--- config.mk ---
export PLATFORM = asap7
export DESIGN_NAME = mpc_pipe_flat
export DESIGN_NICKNAME = d
export VERILOG_FILES = /design/src/rtl/mpc_pipe_if.sv /design/src/rtl/mpc_pipe.sv /design/src/flat_wrapper.sv
export SDC_FILE = /design/constraint.sdc
export NUM_CORES = 1
export LEC_CHECK = 0
export ABC_CLOCK_PERIOD_IN_PS = 770
export BUFFER_PORTS_ARGS = -buffer_cell BUFx2_ASAP7_75t_R
export CORE_MARGIN = 3
export CORE_UTILIZATION = 50
export CORNER = TC
export CTS_CLUSTER_DIAMETER = 20
export DETAILED_ROUTE_END_ITERATION = 10
export GPL_TIMING_DRIVEN = 1
export PLACE_DENSITY = 0.71
export SYNTH_ARGS = -nofsm -noshare
export SYNTH_HDL_FRONTEND = slang
export SYNTH_SLANG_ARGS = --single-unit
--- constraint.sdc ---
# times in ps, capacitances in fF
create_clock -name clk -period 770 [get_ports clk]
set_input_delay 38.5 -clock clk [delete_from_list [all_inputs] [get_ports clk]]
set_output_delay 38.5 -clock clk [all_outputs]
set_load 1 [all_outputs]
--- src/rtl/mpc_pipe_if.sv ---
// Instruction/result handshake bundle for mpc_pipe.
// The master drives instructions and consumes results; the slave is the execution block.
interface mpc_pipe_if #(
  parameter int WIDTH = 8
);
  localparam int IW = 3 + 2*WIDTH;

  logic [IW-1:0]      instr;
  logic               in_valid;
  logic               in_ready;
  logic [2*WIDTH-1:0] out;
  logic               out_valid;
  logic               out_ready;
  logic               busy;

  modport master (
    output instr, in_valid, out_ready,
    input  in_ready, out, out_valid, busy
  );

  modport slave (
    input  instr, in_valid, out_ready,
    output in_ready, out, out_valid, busy
  );
endinterface

--- src/rtl/mpc_pipe.sv ---
// Multi-cycle ALU: single-cycle logic/arith ops and a WIDTH-step shift-add multiplier,
// with a valid/ready handshake on both the instruction and result sides.
module mpc_pipe #(
  parameter int WIDTH = 8
) (
  input  logic       clk,
  input  logic       rst_n,
  mpc_pipe_if.slave  bus
);
  localparam int SW = (WIDTH > 1) ? $clog2(WIDTH) : 1;
  localparam int CW = $clog2(WIDTH + 1);
  localparam logic [CW-1:0] LAST = CW'(WIDTH - 1);

  localparam logic [1:0] S_IDLE = 2'd0;
  localparam logic [1:0] S_MUL  = 2'd1;
  localparam logic [1:0] S_DONE = 2'd2;

  localparam logic [2:0] OP_ADD = 3'b000;
  localparam logic [2:0] OP_SUB = 3'b001;
  localparam logic [2:0] OP_AND = 3'b010;
  localparam logic [2:0] OP_OR  = 3'b011;
  localparam logic [2:0] OP_XOR = 3'b100;
  localparam logic [2:0] OP_MUL = 3'b101;
  localparam logic [2:0] OP_SHL = 3'b110;
  localparam logic [2:0] OP_SHR = 3'b111;

  logic [1:0]         state;
  logic [2:0]         op;
  logic [WIDTH-1:0]   a, b;
  logic [2*WIDTH-1:0] out_q, acc, mcand, step_sum;
  logic [WIDTH-1:0]   mplier;
  logic [CW-1:0]      cnt;
  logic               out_valid_q;
  logic               take_mul;

  assign {op, a, b} = bus.instr;

  // Single-cycle ops; every bit above the op's natural width stays zero.
  function automatic logic [2*WIDTH-1:0] alu(input logic [2:0] opc,
                                             input logic [WIDTH-1:0] x,
                                             input logic [WIDTH-1:0] y);
    logic [2*WIDTH-1:0] r;
    logic [SW-1:0]      sh;
    r  = '0;
    sh = y[SW-1:0];
    case (opc)
      OP_ADD:  r[WIDTH:0]   = {1'b0, x} + {1'b0, y};
      OP_SUB:  r[WIDTH:0]   = {1'b0, x} - {1'b0, y};
      OP_AND:  r[WIDTH-1:0] = x & y;
      OP_OR:   r[WIDTH-1:0] = x | y;
      OP_XOR:  r[WIDTH-1:0] = x ^ y;
      OP_SHL:  r[WIDTH-1:0] = x << sh;
      OP_SHR:  r[WIDTH-1:0] = x >> sh;
      default: r = '0;
    endcase
    return r;
  endfunction

  assign take_mul = (state == S_IDLE) && bus.in_valid && (op == OP_MUL);
  assign step_sum = acc + (mplier[0] ? mcand : '0);

  always_ff @(posedge clk or negedge rst_n) begin
    if (!rst_n) begin
      state       <= S_IDLE;
      out_q       <= '0;
      out_valid_q <= 1'b0;
      acc         <= '0;
      cnt         <= '0;
    end else begin
      case (state)
        S_IDLE: begin
          if (bus.in_valid) begin
            if (op == OP_MUL) begin
              acc   <= '0;
              cnt   <= '0;
              state <= S_MUL;
            end else begin
              out_q       <= alu(op, a, b);
              out_valid_q <= 1'b1;
              state       <= S_DONE;
            end
          end
        end
        // One partial product per cycle; always WIDTH steps, even for trivial operands.
        S_MUL: begin
          acc <= step_sum;
          cnt <= cnt + 1'b1;
          if (cnt == LAST) begin
            out_q       <= step_sum;
            out_valid_q <= 1'b1;
            state       <= S_DONE;
          end
        end
        S_DONE: begin
          if (bus.out_ready) begin
            out_valid_q <= 1'b0;
            state       <= S_IDLE;
          end
        end
        default: state <= S_IDLE;
      endcase
    end
  end

  // Operand shift registers need no reset: they are loaded on every MUL accept.
  always_ff @(posedge clk) begin
    if (take_mul) begin
      mcand  <= {{WIDTH{1'b0}}, a};
      mplier <= b;
    end else if (state == S_MUL) begin
      mcand  <= mcand << 1;
      mplier <= mplier >> 1;
    end
  end

  assign bus.out       = out_q;
  assign bus.out_valid = out_valid_q;
  assign bus.in_ready  = (state == S_IDLE);
  assign bus.busy      = (state != S_IDLE);
endmodule

--- src/flat_wrapper.sv ---
// flat-port wrapper written by rule: the top's interface ports become plain ports
module mpc_pipe_flat 
#(
  parameter int WIDTH = 8
)
  (clk, rst_n, bus_instr, bus_in_valid, bus_out_ready, bus_in_ready, bus_out, bus_out_valid, bus_busy);
  mpc_pipe_if #(.WIDTH(WIDTH)) bus_i ();
  input  logic clk;
  input  logic rst_n;
  input wire logic [$bits(bus_i.instr)-1:0] bus_instr;
  input wire logic [$bits(bus_i.in_valid)-1:0] bus_in_valid;
  input wire logic [$bits(bus_i.out_ready)-1:0] bus_out_ready;
  output wire logic [$bits(bus_i.in_ready)-1:0] bus_in_ready;
  output wire logic [$bits(bus_i.out)-1:0] bus_out;
  output wire logic [$bits(bus_i.out_valid)-1:0] bus_out_valid;
  output wire logic [$bits(bus_i.busy)-1:0] bus_busy;
  assign bus_i.instr = bus_instr;
  assign bus_i.in_valid = bus_in_valid;
  assign bus_i.out_ready = bus_out_ready;
  assign bus_in_ready = bus_i.in_ready;
  assign bus_out = bus_i.out;
  assign bus_out_valid = bus_i.out_valid;
  assign bus_busy = bus_i.busy;
  mpc_pipe #(.WIDTH(WIDTH)) u_core (.clk(clk), .rst_n(rst_n), .bus(bus_i));
endmodule
--- asap7_excerpts/config.mk ---
# Some lines of asap7/config.mk
# The design's config.mk overrides what is set with ?=.
export DONT_USE_CELLS          = *x1p*_ASAP7* *xp*_ASAP7*
export DONT_USE_CELLS          += SDF* ICG*
export IO_PLACER_H             ?= M4
export IO_PLACER_V             ?= M5
export PLACE_DENSITY ?= 0.60
export MIN_ROUTING_LAYER       ?= M2
export MIN_CLK_ROUTING_LAYER   ?= M4
export MAX_ROUTING_LAYER       ?= M7
--- asap7_excerpts/tech.lef ---
# Some lines of asap7/lef/asap7_tech_1x_201209.lef
LAYER M1
  TYPE ROUTING ;
  DIRECTION VERTICAL ;
  PITCH 0.036 ;
  WIDTH 0.018 ;
END M1
LAYER M2
  TYPE ROUTING ;
  DIRECTION HORIZONTAL ;
  WIDTH 0.018 ;
  PITCH 0.045 0.036 ;
END M2
LAYER M3
  TYPE ROUTING ;
  DIRECTION VERTICAL ;
  PITCH 0.036 ;
  WIDTH 0.018 ;
END M3
LAYER M4
  TYPE ROUTING ;
  DIRECTION HORIZONTAL ;
  PITCH 0.048 ;
  WIDTH 0.024 ;
END M4
LAYER M5
  TYPE ROUTING ;
  DIRECTION VERTICAL ;
  PITCH 0.048 ;
  WIDTH 0.024 ;
END M5
LAYER M6
  TYPE ROUTING ;
  DIRECTION HORIZONTAL ;
  PITCH 0.064 ;
  WIDTH 0.032 ;
END M6
LAYER M7
  TYPE ROUTING ;
  DIRECTION VERTICAL ;
  PITCH 0.064 ;
  WIDTH 0.032 ;
  TYPE ROUTING ;
  DIRECTION VERTICAL ;
END M7
# Some lines of asap7/lef/asap7sc7p5t_28_R_1x_220121a.lef
SITE asap7sc7p5t
  CLASS CORE ;
  SIZE 0.054 BY 0.270 ;
END asap7sc7p5t
--- asap7_excerpts/setRC.tcl ---
# Some lines of asap7/setRC.tcl
# kohm/um and fF/um, for estimates until the routed wires are extracted.
set_layer_rc -layer M2 -resistance 4.62311E-02 -capacitance 1.84542E-01
set_layer_rc -layer M3 -resistance 3.63251E-02 -capacitance 1.53955E-01
set_layer_rc -layer M4 -resistance 2.03083E-02 -capacitance 1.89434E-01
set_layer_rc -layer M5 -resistance 1.93005E-02 -capacitance 1.71593E-01
set_layer_rc -layer M6 -resistance 1.18619E-02 -capacitance 1.76146E-01
set_layer_rc -layer M7 -resistance 1.25311E-02 -capacitance 1.47030E-01
set_wire_rc -signal -resistance 3.23151E-02 -capacitance 1.73323E-01
set_wire_rc -clock -resistance 5.13971E-02 -capacitance 1.44549E-01
--- asap7_excerpts/cells.lib ---
/* Parts of the Liberty data used for synthesis and timing (excerpt, values as in the source). It
   holds, for a selection of cell families, the type with the most total area after synthesis (run
   1). Some cells of the worst setup path after synthesis (run 1) are included. Delay tables are
   given for some arcs of that path. Of an arc's conditions, only those that set its delay on the
   path are kept. All files have the units and conditions of the first. Everything else is left out.
   */
/* asap7/lib/NLDM/asap7sc7p5t_AO_RVT_TT_nldm_211120.lib.gz */
library (asap7sc7p5t_AO_RVT_TT_nldm_211120) {
  delay_model : table_lookup;
  capacitive_load_unit (1,ff);
  leakage_power_unit : "1pW";
  time_unit : "1ps";
  voltage_unit : "1V";
  nom_temperature : 25;
  nom_voltage : 0.7;
  operating_conditions (PVT_0P7V_25C) {
    process : 1;
    temperature : 25;
    voltage : 0.7;
  }
  cell (AO21x1_ASAP7_75t_R) {
    area : 0.08748;
    leakage_power () {
      value : 121.333;
    }
    pin (Y) {
      direction : output;
      function : "(A1 * A2) + (B)";
    }
    pin (A1) {
      direction : input;
      capacitance : 0.556025;
      rise_capacitance : 0.556025;
      fall_capacitance : 0.547479;
    }
    pin (A2) {
      direction : input;
      capacitance : 0.57002;
      rise_capacitance : 0.57002;
      fall_capacitance : 0.56961;
    }
    pin (B) {
      direction : input;
      capacitance : 0.570737;
      rise_capacitance : 0.56451;
      fall_capacitance : 0.570737;
    }
  }
}
/* asap7/lib/NLDM/asap7sc7p5t_INVBUF_RVT_TT_nldm_220122.lib.gz */
library (asap7sc7p5t_INVBUF_RVT_TT_nldm_211120) {
  lu_table_template (delay_template_7x7_x1) {
    variable_1 : input_net_transition;
    variable_2 : total_output_net_capacitance;
  }
  cell (BUFx2_ASAP7_75t_R) {
    area : 0.0729;
    pin (Y) {
      direction : output;
      function : "A";
      timing () {
        related_pin : "A";
        timing_sense : positive_unate;
        timing_type : combinational;
        cell_rise (delay_template_7x7_x1) {
          index_1 ("5, 10, 20, 40, 80, 160, 320");
          index_2 ("1.44, 2.88, 5.76, 11.52, 23.04, 46.08, 92.16");
          values ( \
            "17.1391, 20.4947, 26.5415, 38.1179, 60.9729, 106.576, 197.685", \
            "18.9382, 22.2233, 28.3809, 39.8884, 62.7182, 108.327, 199.436", \
            "22.2077, 25.515, 31.5351, 43.0399, 65.9169, 111.526, 202.637", \
            "27.6291, 31.04, 37.1229, 48.6769, 71.4952, 117.088, 208.215", \
            "34.9755, 38.488, 44.615, 56.2311, 79.1033, 124.755, 215.846", \
            "44.65, 48.4698, 54.6971, 66.3408, 89.2373, 135.164, 226.117", \
            "56.8816, 61.3067, 67.9985, 79.7046, 102.412, 148.057, 239.265" \
          );
        }
      }
    }
    pin (A) {
      direction : input;
      capacitance : 0.534279;
      rise_capacitance : 0.534279;
      fall_capacitance : 0.53423;
    }
  }
}
/* asap7/lib/NLDM/asap7sc7p5t_OA_RVT_TT_nldm_211120.lib.gz */
library (asap7sc7p5t_OA_RVT_TT_nldm_211120) {
  lu_table_template (delay_template_7x7_x1) {
    variable_1 : input_net_transition;
    variable_2 : total_output_net_capacitance;
  }
  cell (OA222x2_ASAP7_75t_R) {
    area : 0.17496;
    pin (Y) {
      direction : output;
      function : "(A1 * B1 * C1) + (A1 * B1 * C2) + (A1 * B2 * C1) + (A1 * B2 * C2) + (A2 * B1 * C1) + (A2 * B1 * C2) + (A2 * B2 * C1) + (A2 * B2 * C2)";
      timing () {
        related_pin : "C1";
        timing_sense : positive_unate;
        timing_type : combinational;
        when : "(!A1 * A2 * !B1 * B2 * !C2)";
        cell_rise (delay_template_7x7_x1) {
          index_1 ("5, 10, 20, 40, 80, 160, 320");
          index_2 ("1.44, 2.88, 5.76, 11.52, 23.04, 46.08, 92.16");
          values ( \
            "33.9749, 38.3959, 45.6394, 58.2255, 81.6383, 127.465, 218.743", \
            "35.0559, 39.4947, 46.7406, 59.3307, 82.7287, 128.566, 219.847", \
            "36.9046, 41.3196, 48.5883, 61.1624, 84.5821, 130.422, 221.707", \
            "40.2408, 44.6727, 51.9305, 64.4986, 87.9796, 133.797, 225.04", \
            "45.7179, 50.2543, 57.6626, 70.3799, 93.856, 139.7, 230.979", \
            "54.2386, 58.9705, 66.6052, 79.4895, 103.115, 149.18, 240.403", \
            "66.1854, 71.2871, 79.3135, 92.5675, 116.249, 162.331, 253.929" \
          );
        }
      }
    }
    pin (A1) {
      direction : input;
      capacitance : 0.589071;
      rise_capacitance : 0.588953;
      fall_capacitance : 0.589071;
    }
    pin (A2) {
      direction : input;
      capacitance : 0.54543;
      rise_capacitance : 0.538624;
      fall_capacitance : 0.54543;
    }
    pin (B1) {
      direction : input;
      capacitance : 0.544597;
      rise_capacitance : 0.544597;
      fall_capacitance : 0.538149;
    }
    pin (B2) {
      direction : input;
      capacitance : 0.498912;
      rise_capacitance : 0.497985;
      fall_capacitance : 0.498912;
    }
    pin (C1) {
      direction : input;
      capacitance : 0.548482;
      rise_capacitance : 0.548482;
      fall_capacitance : 0.541228;
    }
    pin (C2) {
      direction : input;
      capacitance : 0.515187;
      rise_capacitance : 0.515187;
      fall_capacitance : 0.514814;
    }
  }
}
/* asap7/lib/NLDM/asap7sc7p5t_SEQ_RVT_TT_nldm_220123.lib */
library (asap7sc7p5t_SEQ_RVT_TT_nldm_220123) {
  cell (DFFASRHQNx1_ASAP7_75t_R) {
    area : 0.37908;
    leakage_power () {
      value : 288.555;
    }
    pin (QN) {
      direction : output;
      function : "IQN";
    }
    pin (CLK) {
      direction : input;
      capacitance : 0.462899;
      rise_capacitance : 0.462899;
      fall_capacitance : 0.461096;
    }
    pin (D) {
      direction : input;
      capacitance : 0.561679;
      rise_capacitance : 0.561679;
      fall_capacitance : 0.558755;
    }
    pin (RESETN) {
      direction : input;
      capacitance : 0.73979;
      rise_capacitance : 0.73979;
      fall_capacitance : 0.737324;
    }
    pin (SETN) {
      direction : input;
      capacitance : 1.07945;
      rise_capacitance : 1.07724;
      fall_capacitance : 1.07945;
    }
    ff (IQN,IQNN) {
      clear : "!SETN";
      clocked_on : "CLK";
      next_state : "!D";
      preset : "!RESETN";
    }
  }
}
/* asap7/lib/NLDM/asap7sc7p5t_SIMPLE_RVT_TT_nldm_211120.lib.gz */
library (asap7sc7p5t_SIMPLE_RVT_TT_nldm_211120) {
  cell (XNOR2x2_ASAP7_75t_R) {
    area : 0.16038;
    leakage_power () {
      value : 236.537;
    }
    pin (Y) {
      direction : output;
      function : "(A * B) + (!A * !B)";
    }
    pin (A) {
      direction : input;
      capacitance : 0.972655;
      rise_capacitance : 0.968393;
      fall_capacitance : 0.972655;
    }
    pin (B) {
      direction : input;
      capacitance : 0.940348;
      rise_capacitance : 0.940348;
      fall_capacitance : 0.83577;
    }
  }
}
* Word level (Yosys, flattened, before mapping)
Cells that the tools add are included.
** Storage, ports and cells
- Register bits after elaboration :: 63
- Input bits :: 23
- Output and inout port bits :: 19
- Logic and storage cells :: 71
** Cells by class
- Add/sub/neg operators :: 4
- Equality and inequality tests :: 15
- Shift-type cells :: 2
- Multiplexer cells :: 27
- Bitwise operators :: 3
- Reductions and logical operators :: 12
** Operator list (number)
- $mux 16 :: 6
- $pmux 16 s2 :: 2
- $pmux 8 s7 :: 1
- $mux 8 :: 4
- $add 16x16->16 :: 1
- $eq 3x3->1 const B :: 4
- $add 8x8->9 :: 1
- $sub 8x8->9 :: 1
- $and 8x8->8 :: 1
- $mux 2 :: 4
- $mux 4 :: 2
- $or 8x8->8 :: 1
- $pmux 4 s2 :: 1
- $shl 8x3->8 :: 1
- $shr 8x3->8 :: 1
- $xor 8x8->8 :: 1
- $eq 3x2->1 const B :: 2
- $ne 2x2->1 const B :: 3
- $pmux 2 s3 :: 1
- $reduce_and 3->1 :: 2
- $reduce_bool 2->1 :: 3
- $reduce_and 5->1 :: 1
- $add 4x1->4 const B :: 1
- $eq 4x3->1 const B :: 1
- 12 further kinds :: 17

* Logic depth before layout (Yosys ltp)
Gate-level depths: netlist (run 1).
- Depth after elaboration :: 5
- Gate-level depth with buffers :: 11
- Depth with buffers taken out :: 10

* Least setup slack after synthesis (run 1)
No wires, ideal clock.
- Kind :: input port to flip-flop
- Start point :: input bus_instr[0]
- End point :: register u_core.out_q[6] (netlist: u_core.bus.out[6])
- Setup time :: 21.2 ps
- Data arrival time :: 346.5 ps
- Data required time :: 748.8 ps
- Slack :: 402.3 ps
- Cell stages on the path :: 11
- Path buffers :: 2
- Path through :: BUFx3 -> BUFx2 -> AND2x2 -> FAx1 -> MAJx2 -> MAJx2 -> MAJx2 -> MAJx2 -> XOR2x2 -> AND2x2 -> OA222x2
** Between the ends
- Longest elaborated chain between the ends :: 5
- Elaborated cells between the ends (all ways) :: 8
- Those cells by class :: add/sub (2); shift (2); mux (4)
** Ends and longest elaborated chain
- start, declared :: line flat_wrapper.sv:10 : input wire logic [$bits(bus_i.instr)-1:0] bus_instr;
- $sub 8x8->9 (tied with other cells) :: line mpc_pipe.sv:48 : OP_SUB: r[WIDTH:0] = {1'b0, x} - {1'b0, y};
- $pmux 8 s7 (*) :: line mpc_pipe.sv:46 : case (opc)
- $mux 16 (*) :: line mpc_pipe.sv:73 : if (op == OP_MUL) begin
- $mux 16 (*) :: line mpc_pipe.sv:72 : if (bus.in_valid) begin
- $pmux 16 s2 (*) :: line mpc_pipe.sv:70 : case (state)
- end signal, assigned :: line mpc_pipe.sv:78 : out_q <= alu(op, a, b);
- end signal, assigned :: line mpc_pipe.sv:89 : out_q <= step_sum;
- end, declared :: line mpc_pipe.sv:30 : logic [2*WIDTH-1:0] out_q, acc, mcand, step_sum;
Every way passes the cells marked *; elsewhere a longest branch is shown, timed or not. The select of a mux whose other input is x is not followed.
A chain may end at the register's enable or synchronous reset.

* Worst setup path after layout (run 1)
- Start point :: register u_core.mplier[0]
- End point :: register u_core.out_q[10] (netlist: u_core.bus.out[10])
** Between the ends
- Longest elaborated chain between the ends :: 4
** Ends and longest elaborated chain
- start, declared :: line mpc_pipe.sv:31 : logic [WIDTH-1:0] mplier;
- start signal, assigned :: line mpc_pipe.sv:112 : mplier <= mplier >> 1;
- $mux 16 :: line mpc_pipe.sv:60 : assign step_sum = acc + (mplier[0] ? mcand : '0);
- $add 16x16->16 :: line mpc_pipe.sv:60
- $mux 16 :: line mpc_pipe.sv:88 : if (cnt == LAST) begin
- $pmux 16 s2 :: line mpc_pipe.sv:70
No other way between the ends. The select of a mux whose other input is x is not followed.

* Use of the excerpt's cells after synthesis (run 1)
** Cells by type
- DFFASRHQNx1 :: number 39, total area 14.784 um^2
- AO21x1 :: number 67, total area 5.861 um^2
- XNOR2x2 :: number 33, total area 5.293 um^2
- BUFx2 :: number 48, total area 3.499 um^2
- OA222x2 :: number 1, total area 0.175 um^2
- types not in the excerpt (40) :: number 501, total area 55.958 um^2
- all cells :: number 689, total area 85.570 um^2

* Worst setup path after synthesis (run 1), arc by arc
No wires, ideal clock.
** Launch
- Kind :: input port to flip-flop
- Input arrival :: 38.5 ps
** Arcs
- BUFx3 :: timing arc A to Y, transitions rise to rise, input transition 0.0 ps, fanout 8, load 5.67 fF, arc delay 20.1 ps
- BUFx2 :: timing arc A to Y, transitions rise to rise, input transition 20.7 ps, fanout 10, load 6.39 fF, arc delay 33.0 ps
- AND2x2 :: timing arc B to Y, transitions rise to rise, input transition 31.7 ps, fanout 1, load 1.49 fF, arc delay 27.2 ps
- FAx1 :: timing arc CI to CON, transitions rise to fall, input transition 12.6 ps, fanout 2, load 1.88 fF, arc delay 23.4 ps
- MAJx2 :: timing arc C to Y, transitions fall to fall, input transition 38.2 ps, fanout 1, load 0.96 fF, arc delay 35.2 ps
- MAJx2 :: timing arc C to Y, transitions fall to fall, input transition 10.7 ps, fanout 2, load 1.92 fF, arc delay 30.1 ps
- MAJx2 :: timing arc C to Y, transitions fall to fall, input transition 13.9 ps, fanout 1, load 0.96 fF, arc delay 28.7 ps
- MAJx2 :: timing arc C to Y, transitions fall to fall, input transition 10.7 ps, fanout 1, load 0.96 fF, arc delay 27.7 ps
- XOR2x2 :: timing arc B to Y, transitions fall to rise, input transition 10.7 ps, fanout 1, load 0.53 fF, arc delay 32.1 ps
- AND2x2 :: timing arc B to Y, transitions rise to rise, input transition 8.9 ps, fanout 1, load 0.55 fF, arc delay 18.4 ps
- OA222x2 :: timing arc C1 to Y, transitions rise to rise, input transition 8.6 ps, fanout 1, load 0.56 fF, arc delay 32.0 ps
** At the end point
- Data arrival time :: 346.5 ps
- Data required time :: 748.8 ps
- Slack :: 402.3 ps

==> results of run 1 <==
==> metrics by stage <==
step	instance area, um2	util (%)	instances	power, uW	hold WS, ps
global placement	88.6	53.7	807	542	57.0
finish	90.2	54.6	824	610	5.23
detailed placement	88.6	53.7	807	547	58.8
global route	90.2	54.6	824	633	1.02
floorplan	87.2	-	727	513	17.3
CTS	90.2	54.6	824	610	2.90
==> power by group <==
part / internal (uW) / total, uW / switching [uW]
sequential: 153 / 230 / 76.5
clock: 27.4 / 64.6 / 37.1
combinational: 170 / 316 / 145
total: 351 / 610 / 259
==> routing by layer <==
metal	vias up	GRT usage, %	wire (um)
M1	2453	-	-
M2	3639	14.5	711
M3	483	12.7	968
M4	45	1.59	219
M5	0	2.17	81
M6	0	0	0
M7	-	0	0
==> logic make-up after synthesis <==
logic type / Yosys count
buf+inv: 138
compound gates: 223
flops: 63
other cells: 1
xor+xnor: 51
simple gates: 184
fa+ha+maj: 29
==> synthesized netlist by cell type (all sizes together), types with 6 or more instances <==
cell type,number,area [um2]
INV,81,3.60
AO21,67,5.86
BUF,57,4.55
DFFASRHQN,39,14.8
NOR2,38,3.44
XNOR2,38,6.17
AO32,33,3.85
AND2,31,2.71
MAJ,27,3.54
OA21,27,2.76
AND3,26,2.27
OR3,26,2.29
DFFHQN,24,7.00
NAND2,23,2.01
AOI211,22,3.85
OR2,16,1.40
XOR2,13,2.08
AOI21,12,1.40
OA211,12,1.40
OAI21,10,1.17
OAI22,10,1.46
OR4,10,1.02
AND4,8,0.816
AO221,8,1.17
AO22,6,0.787
OA22,6,0.875
==> flip-flops by register name, summed over array words and instances (netlist names) <==
name                  flops
u_core.acc               16
u_core.bus.out           16
u_core.bus.out_valid      1
u_core.cnt                4
u_core.mcand             16
u_core.mplier             8
u_core.state              2
==> final cells by class <==
| cell class | instances | area [um2] | area share (%) |
|---|---|---|---|
| Multi-Input combinational cell | 487 | 55.6 | 61.6 |
| Sequential cell | 63 | 21.8 | 24.2 |
| Inverter | 81 | 3.60 | 3.99 |
| Timing Repair Buffer | 44 | 3.24 | 3.59 |
| Tap cell | 94 | 2.74 | 3.04 |
| Tie cell | 39 | 1.71 | 1.89 |
| Clock buffer | 11 | 1.11 | 1.23 |
| Clock inverter | 5 | 0.394 | 0.437 |
==> worst paths after layout <==
path                               startpoint            endpoint  slack [ps]  cells past startpoint
max                          u_core.mplier[0]  u_core.bus.out[10]         292                      7
min                              bus_instr[7]    u_core.mplier[7]           5                      2
max reg2reg                  u_core.mplier[0]  u_core.bus.out[10]         292                      7
min reg2reg                u_core.bus.out[15]  u_core.bus.out[15]          57                      1
max in group asynchronous               rst_n       u_core.acc[2]         726                      1
min in group asynchronous               rst_n      u_core.acc[11]           6                      1
==> timing repair <==
action,CTS,global route
hold buffers,1,0
setup endpoints to repair,0,0
hold endpoints to repair,1,0
==> impl_metrics.ini, run 1 <==
[floorplanning]
ios = 42
fp-row-count = 47
die_x_um = 19.1
core-area_um2 = 165
die_h_um = 19.1
initial_core_util_pct = 51.8
dieArea_um2 = 364

[place]
hpwl_um = 1470
finalWeightedCongestion = 0.582
pre_cts_slack_ps = 313
io_buffers = 41

[synth]
synth_comb_area_leader = compound AO/OA/AOI/OAI gates
ys_ff_latch = 63
ys.flop_type = DFFASRHQNx1
ys_types = 45
netlist_area_um2 = 85.6
synthAdderAreaFrac_pct = 4.62
async_flop_share_pct = 61.9
syn_avg_cell_area_um2 = 0.124
synth_compound_area_share_pct = 31.1
synthSimpleGateAreaFrac_pct = 19.6
yosys_warnings = 1
seq_area_frac_synth_pct = 25.5
synth-xor-area-share_pct = 9.64
syn_inst = 689

[setup_path]
slowest_stage = DFFHQNx2
criticalPathCategory = flop to flop
arrival_ps = 523
path_common_cell = AO32x1
cp-start-kind = flop
cp_cell_sequence = INVx1, AO32x1, AO32x1, AO31x2, XOR2x2, AND3x1, AO21x1
cp_data_required_time_ps = 815
critical_path.top_delay_family = compound AO/OA/AOI/OAI gates
path_buf_inv = 1
cp_slowest_stage_delay_ps = 132
end_kind = flop
cp_max_fo = 40

[cts]
clkTransAtPathRegs_ps = 23
postCtsSetupBuffers = 0
cts.sinks = 63
htree_num_levels = 3
cts_made_buffers = 9
cts_tree = done
clk_path_buf_depth = 2
clk_latency_ps = 63
cts-root-buf = BUFx4
post_cts_resized = 0

[worst_hold_path]
hp-class = input port to flop

[grt]
grt_overflow = 0
grt_pass1_wl_um = 3090
grt_pass1_vias = 5921
grtUsageTotal_pct = 6.40
grt_max_degree = 41

[timing]
worstMarginPinSlew_ps = 229
skew_ps = 4.63
worst_slack_ps = 292
fin_tns_setup_ps = 0
final-max-slew-violation-count = 0
max_freq_mhz = 2090
rsz0062_at_grt = no
period_share_pct = 62.0
setup_viol = 0
final-hold-violation-count = 0
relSlewSlack_pct = 28.6
finalCriticalPeriod_ps = 478

[cells_and_area]
final_cell_mix = INVx1, AO21x1, BUFx2
nNetsFinal = 750
insertedDiodeCount = 0
final.fill_count = 873
drive_gt1_share_pct = 32.9
final_common_cell = INVx1
areaGrowthSynthToFinish_pct = 5.38

[pwr]
p_leak_uw = 0.0656
vdd_drop_max_v = 0.00145
power_density_nw_per_um2 = 6760

[detailed_routing]
detail-route-antenna-nets = 0
routedWlPerCell_um = 2.40
drt_first_pass_iters = 4
drt-initial-drc-count = 145
drcViolationCount = 0
drt-total-wl_um = 1980
routed-via-count = 6620
routed_via_density = 8.03

[run_status]
status = finished clean

[run]
cap_violations = 0
No activity file was read; power rests on OpenSTA's default activity.
==> run 2: changes to the inputs <==
--- a/config.mk
+++ b/config.mk
@@ -5,7 +5,7 @@
 export SDC_FILE = /design/constraint.sdc
 export NUM_CORES = 1
 export LEC_CHECK = 0
-export ABC_CLOCK_PERIOD_IN_PS = 770
+export ABC_CLOCK_PERIOD_IN_PS = 398
 export BUFFER_PORTS_ARGS = -buffer_cell BUFx2_ASAP7_75t_R
 export CORE_MARGIN = 3
 export CORE_UTILIZATION = 50
@@ -13,7 +13,7 @@
 export CTS_CLUSTER_DIAMETER = 20
 export DETAILED_ROUTE_END_ITERATION = 10
 export GPL_TIMING_DRIVEN = 1
-export PLACE_DENSITY = 0.71
+export PLACE_DENSITY = 0.73
 export SYNTH_ARGS = -nofsm -noshare
 export SYNTH_HDL_FRONTEND = slang
 export SYNTH_SLANG_ARGS = --single-unit
==> constraint.sdc (replaced) <==
# times in ps, capacitances in fF
create_clock -name clk -period 398 [get_ports clk]
set_input_delay 19.9 -clock clk [delete_from_list [all_inputs] [get_ports clk]]
set_output_delay 19.9 -clock clk [all_outputs]
set_load 1 [all_outputs]
==> run 2 against run 1 <==
Maximum frequency increased by 30%. Clock skew decreased by 0.77 ps. Power increased by 100%. Clock-buffer cell count increased by 3. Global-route usage increased by 0.24 points. Clock power increased by 120%. Combinational power increased by 110%. Critical path type unchanged. Critical endpoint is now u_core.bus.out[13].
==> impl_metrics.ini, run 2 (same netlist as run 1, synthesis figures left out) <==
[setup_path]
end_kind = flop
criticalPathCategory = flop to flop
cp_cell_sequence = BUFx3, AOI21x1, OR3x1, AND3x1, NOR2x1, AO32x1, OR3x2, NAND3x1, AO32x1
cp_data_required_time_ps = 443
r2r-start = u_core.mplier[0]
reg2reg_depth = 9
rr_endpoint = u_core.bus.out[13]
rrSetupSlack_ps = 30
critical_path.top_delay_family = simple AND/OR/NAND/NOR gates
arrival_ps = 412
cp_max_fo = 20
path_buf_inv = 1
cp-start-kind = flop
cp_slowest_stage_delay_ps = 78
path_common_cell = AO32x1
slowest_stage = DFFHQNx2

[cts]
postCtsSetupBuffers = 0
cts.sinks = 63
clk_path_buf_depth = 2
clk_latency_ps = 63
htree_num_levels = 3
clkTransAtPathRegs_ps = 21
cts_made_buffers = 9
cts-root-buf = BUFx4
cts_tree = done
post_cts_resized = 0

[run]
cap_violations = 0

[floorplanning]
die_x_um = 19.1
ios = 42
core-area_um2 = 165
fp-row-count = 47
dieArea_um2 = 364
die_h_um = 19.1
initial_core_util_pct = 51.8

[cells_and_area]
insertedDiodeCount = 0
final_common_cell = INVx1
nNetsFinal = 776
drive_gt1_share_pct = 35.2
areaGrowthSynthToFinish_pct = 8.28
final_cell_mix = INVx1, AO21x1, BUFx2

[timing]
worstMarginPinSlew_ps = 190
fin_tns_setup_ps = 0
rsz0062_at_grt = no
final-hold-violation-count = 0
holdWs_ps = 3.88
final-max-slew-violation-count = 0
skew_ps = 3.86
worst_slack_ps = 30.3
relSlewSlack_pct = 40.5
finalCriticalPeriod_ps = 368
max_freq_mhz = 2720
setup_viol = 0
period_share_pct = 92.4

[detailed_routing]
detail-route-antenna-nets = 0
routedWlPerCell_um = 2.39
routed_via_density = 8.01
wl_m3_um = 969
drt-total-wl_um = 2030
wl_m4_um = 277
routed-via-count = 6809
drt-m2-wl_um = 744
drt-initial-drc-count = 214
drcViolationCount = 0
drt_first_pass_iters = 4

[grt]
grtUsageTotal_pct = 6.65
grt_max_degree = 40
grt_pass1_vias = 6042
grt_overflow = 0
grt_pass1_wl_um = 3180

[pwr]
vdd_drop_max_v = 0.00353
power_density_nw_per_um2 = 13200
p_leak_uw = 0.0690

[worst_hold_path]
hp-class = input port to asynchronous set/reset pin

[place]
finalWeightedCongestion = 0.599
io_buffers = 41
hpwl_um = 1540
pre_cts_slack_ps = 36.1

[run_status]
status = finished clean
==> run 2: worst reg2reg max path: cells and delay by family, from the launching register on <==
family	cells	stage delay, ps
AND/OR/NAND/NOR	5	134
AO/OA/AOI/OAI	3	91
flip-flops	1	78
buffers and inverters	1	47
==> run 2: how the worst max path moves through the flow <==
| stage | to | from | cells past startpoint | slack, ps |
|---|---|---|---|---|
| floorplan | u_core.bus.out[6] | bus_instr[0] | 11 | 49 |
| global placement | u_core.bus.out[14] | u_core.mplier[0] | 8 | 43 |
| detailed placement | u_core.bus.out[13] | u_core.mplier[0] | 9 | 36 |
| CTS | u_core.bus.out[13] | u_core.mplier[0] | 9 | 35 |
| global route | u_core.bus.out[13] | u_core.mplier[0] | 9 | 22 |
| finish | u_core.bus.out[13] | u_core.mplier[0] | 9 | 30 |
==> run 2: per-stage QoR <==
| step | total power, uW | utilization, % | std cells | cell area (um2) |
|---|---|---|---|---|
| floorplan | 992 | - | 727 | 87.2 |
| global placement | 1060 | 54.5 | 823 | 90.1 |
| detailed placement | 1070 | 54.5 | 823 | 90.1 |
| CTS | 1220 | 56.1 | 850 | 92.7 |
| global route | 1260 | 56.1 | 850 | 92.7 |
| finish | 1220 | 56.1 | 850 | 92.7 |
==> run 2: per-layer routing <==
layer	GRT usage [%]	vias to the layer above	part of all wire [%]
M7	0	-	0
M1	-	2506	-
M3	12.7	500	48
M5	1.41	0	2.1
M2	15.8	3775	37
M6	0	0	0
M4	2.37	28	14
==> run 2: power breakdown <==
part           internal [uW]  total (uW)  switching (uW)
sequential               297         416             120
clock                   76.6         145            68.1
combinational            341         658             316
==> run 2: cell type report <==
type / instances / area, um2
clock buffer: 14 / 1.65
clock inverter: 2 / 0.146
fill: 893 / 72.5
inverter: 81 / 3.60
multi-input combinational: 487 / 55.6
sequential: 63 / 21.8
tap: 94 / 2.74
tie: 39 / 1.71
timing repair buffer: 70 / 5.42
==> run 2: what timing repair did <==
item,in CTS,in global routing
hold endpoints to repair,49,0
setup endpoints to repair,0,0
hold buffers,11,0
==> run 3: changes to the inputs <==
--- a/config.mk
+++ b/config.mk
@@ -8,12 +8,13 @@
 export ABC_CLOCK_PERIOD_IN_PS = 398
 export BUFFER_PORTS_ARGS = -buffer_cell BUFx2_ASAP7_75t_R
 export CORE_MARGIN = 3
-export CORE_UTILIZATION = 50
+export CORE_UTILIZATION = 45
 export CORNER = TC
 export CTS_CLUSTER_DIAMETER = 20
 export DETAILED_ROUTE_END_ITERATION = 10
+export GPL_ROUTABILITY_DRIVEN = 0
 export GPL_TIMING_DRIVEN = 1
-export PLACE_DENSITY = 0.73
+export PLACE_DENSITY = 0.68
 export SYNTH_ARGS = -nofsm -noshare
 export SYNTH_HDL_FRONTEND = slang
 export SYNTH_SLANG_ARGS = --single-unit
==> run 3 against run 2 <==
Clock skew up 0.16 ps. Clock power up 8%. First-iteration DRC count up 5.1%. Largest power group unchanged.
==> impl_metrics.ini, run 3 (same netlist as run 1, synthesis figures left out) <==
[cells_and_area]
multi_input_area_um2 = 55.6
drive_gt1_share_pct = 35.4
final_cell_mix = INVx1, AO21x1, BUFx2
fin_area_um2 = 93.2
nNetsFinal = 779
final.fill_count = 956
insertedDiodeCount = 0
final_common_cell = INVx1
seq_area_um2 = 21.8
areaGrowthSynthToFinish_pct = 8.96

[place]
post_dp_cell_area_um2 = 90.4
hpwl_um = 1540
io_buffers = 41

[pwr]
vdd_drop_max_v = 0.00333
power_density_nw_per_um2 = 13200
p_leak_uw = 0.0697

[cts]
clk_latency_ps = 64
cts.sinks = 63
cts-root-buf = BUFx4
cts_tree = done
postCtsSetupBuffers = 0
clk_path_buf_depth = 2
htree_num_levels = 3
clkTransAtPathRegs_ps = 22
cts_made_buffers = 9

[floorplanning]
die_x_um = 19.8
fp-row-count = 50
initial_core_util_pct = 46.2
dieArea_um2 = 392
core-area_um2 = 185
die_h_um = 19.8
ios = 42

[run]
cap_violations = 0

[detailed_routing]
routed_via_density = 7.83
detail-route-antenna-nets = 0
drt-total-wl_um = 2010
drt-initial-drc-count = 225
drt_first_pass_iters = 4
routed-via-count = 6727
routedWlPerCell_um = 2.34
drcViolationCount = 0

[setup_path]
criticalPathCategory = flop to flop
end_kind = flop
cp_slowest_stage_delay_ps = 82
cp-start-kind = flop
cp_cell_sequence = BUFx3, NOR2x1, XNOR2x2, AO32x1, AO22x1, AO31x2, XOR2x2, AND3x1, AO21x1
arrival_ps = 417
critical_path.top_delay_family = compound AO/OA/AOI/OAI gates
rrSetupSlack_ps = 29
slowest_stage = DFFHQNx2
reg2reg_depth = 9
cp_data_required_time_ps = 445
path_depth = 9
path_buf_inv = 1
cp_max_fo = 10

[grt]
grt_max_degree = 40
grtUsageTotal_pct = 6.12
grt_pass1_wl_um = 3150
grt_overflow = 0
grt_pass1_vias = 6078

[timing]
max_freq_mhz = 2710
relSlewSlack_pct = 41.0
final-max-slew-violation-count = 0
final-hold-violation-count = 0
setup_viol = 0
skew_ps = 4.03
finalCriticalPeriod_ps = 369
rsz0062_at_grt = no
worstMarginPinSlew_ps = 189
fin_tns_setup_ps = 0
period_share_pct = 92.8

[worst_hold_path]
hold_path_depth = 3
hp-class = input port to flop

[run_status]
status = finished clean
## run 3: cell types whose count changed in the layout (fill, tap and decap cells not counted), sizes merged
cell | before | now
INV | 83 | 84
BUF | 84 | 86
## run 3: worst min-delay path, cell delays in order
cell and delay (ps):
BUFx2 15, BUFx2 23, AO21x1 23
## run 3: power breakdown
group          internal [uW]  total [uW]  switching, uW
Combinational            343         653            310
Sequential               297         417            121
Clock                   82.6         156           73.1
Total                    722        1230            504
## run 3: worst paths after layout
| path | from | end |
|---|---|---|
| worst max register to register | u_core.mplier[0] | u_core.bus.out[10] |
| max in group asynchronous | rst_n | u_core.acc[9] |
| worst min register to register | u_core.bus.out_valid | u_core.bus.out_valid |
| worst max-delay path | u_core.mplier[0] | u_core.bus.out[10] |
| min in group asynchronous | rst_n | u_core.bus.out[15] |
| worst min-delay path | bus_instr[7] | u_core.mplier[7] |
## run 3: final cells by class
type	count	area share, %
clock buffer	13	1.83
clock inverter	3	0.266
inverter	81	3.86
multi-input combinational	487	59.6
sequential	63	23.4
tap	100	3.13
tie	39	1.83
timing repair buffer	73	6.08
## run 3: what timing repair did
item / in CTS / in global routing
hold buffers: 11 / 1
gates resized for setup: 0 / 0
endpoints found under the hold margin: 49 / 3
## run 3: stage by stage
step / hold slack (ps) / instances / total power [uW] / worst slack, ps / utilization, %
6_report: 4.51 / 859 / 1230 / 28.7 / 50.4
5_1_grt: 1.01 / 859 / 1270 / 21.5 / 50.4
3_3_place_gp: 47.6 / 831 / 1060 / 37.7 / 48.8
3_5_place_dp: 47.4 / 831 / 1070 / 31.9 / 48.8
2_1_floorplan: -1.26 / 727 / 992 / 48.9 / -
4_1_cts: 1.07 / 858 / 1230 / 30.0 / 50.3
## run 3: per-layer routing
layer / routed length, um / global-route usage [%]
M4: 214 / 1.58
M7: 0 / 0
M6: 0 / 0
M3: 1010 / 12.4
M2: 722 / 13.9
M5: 62 / 1.80
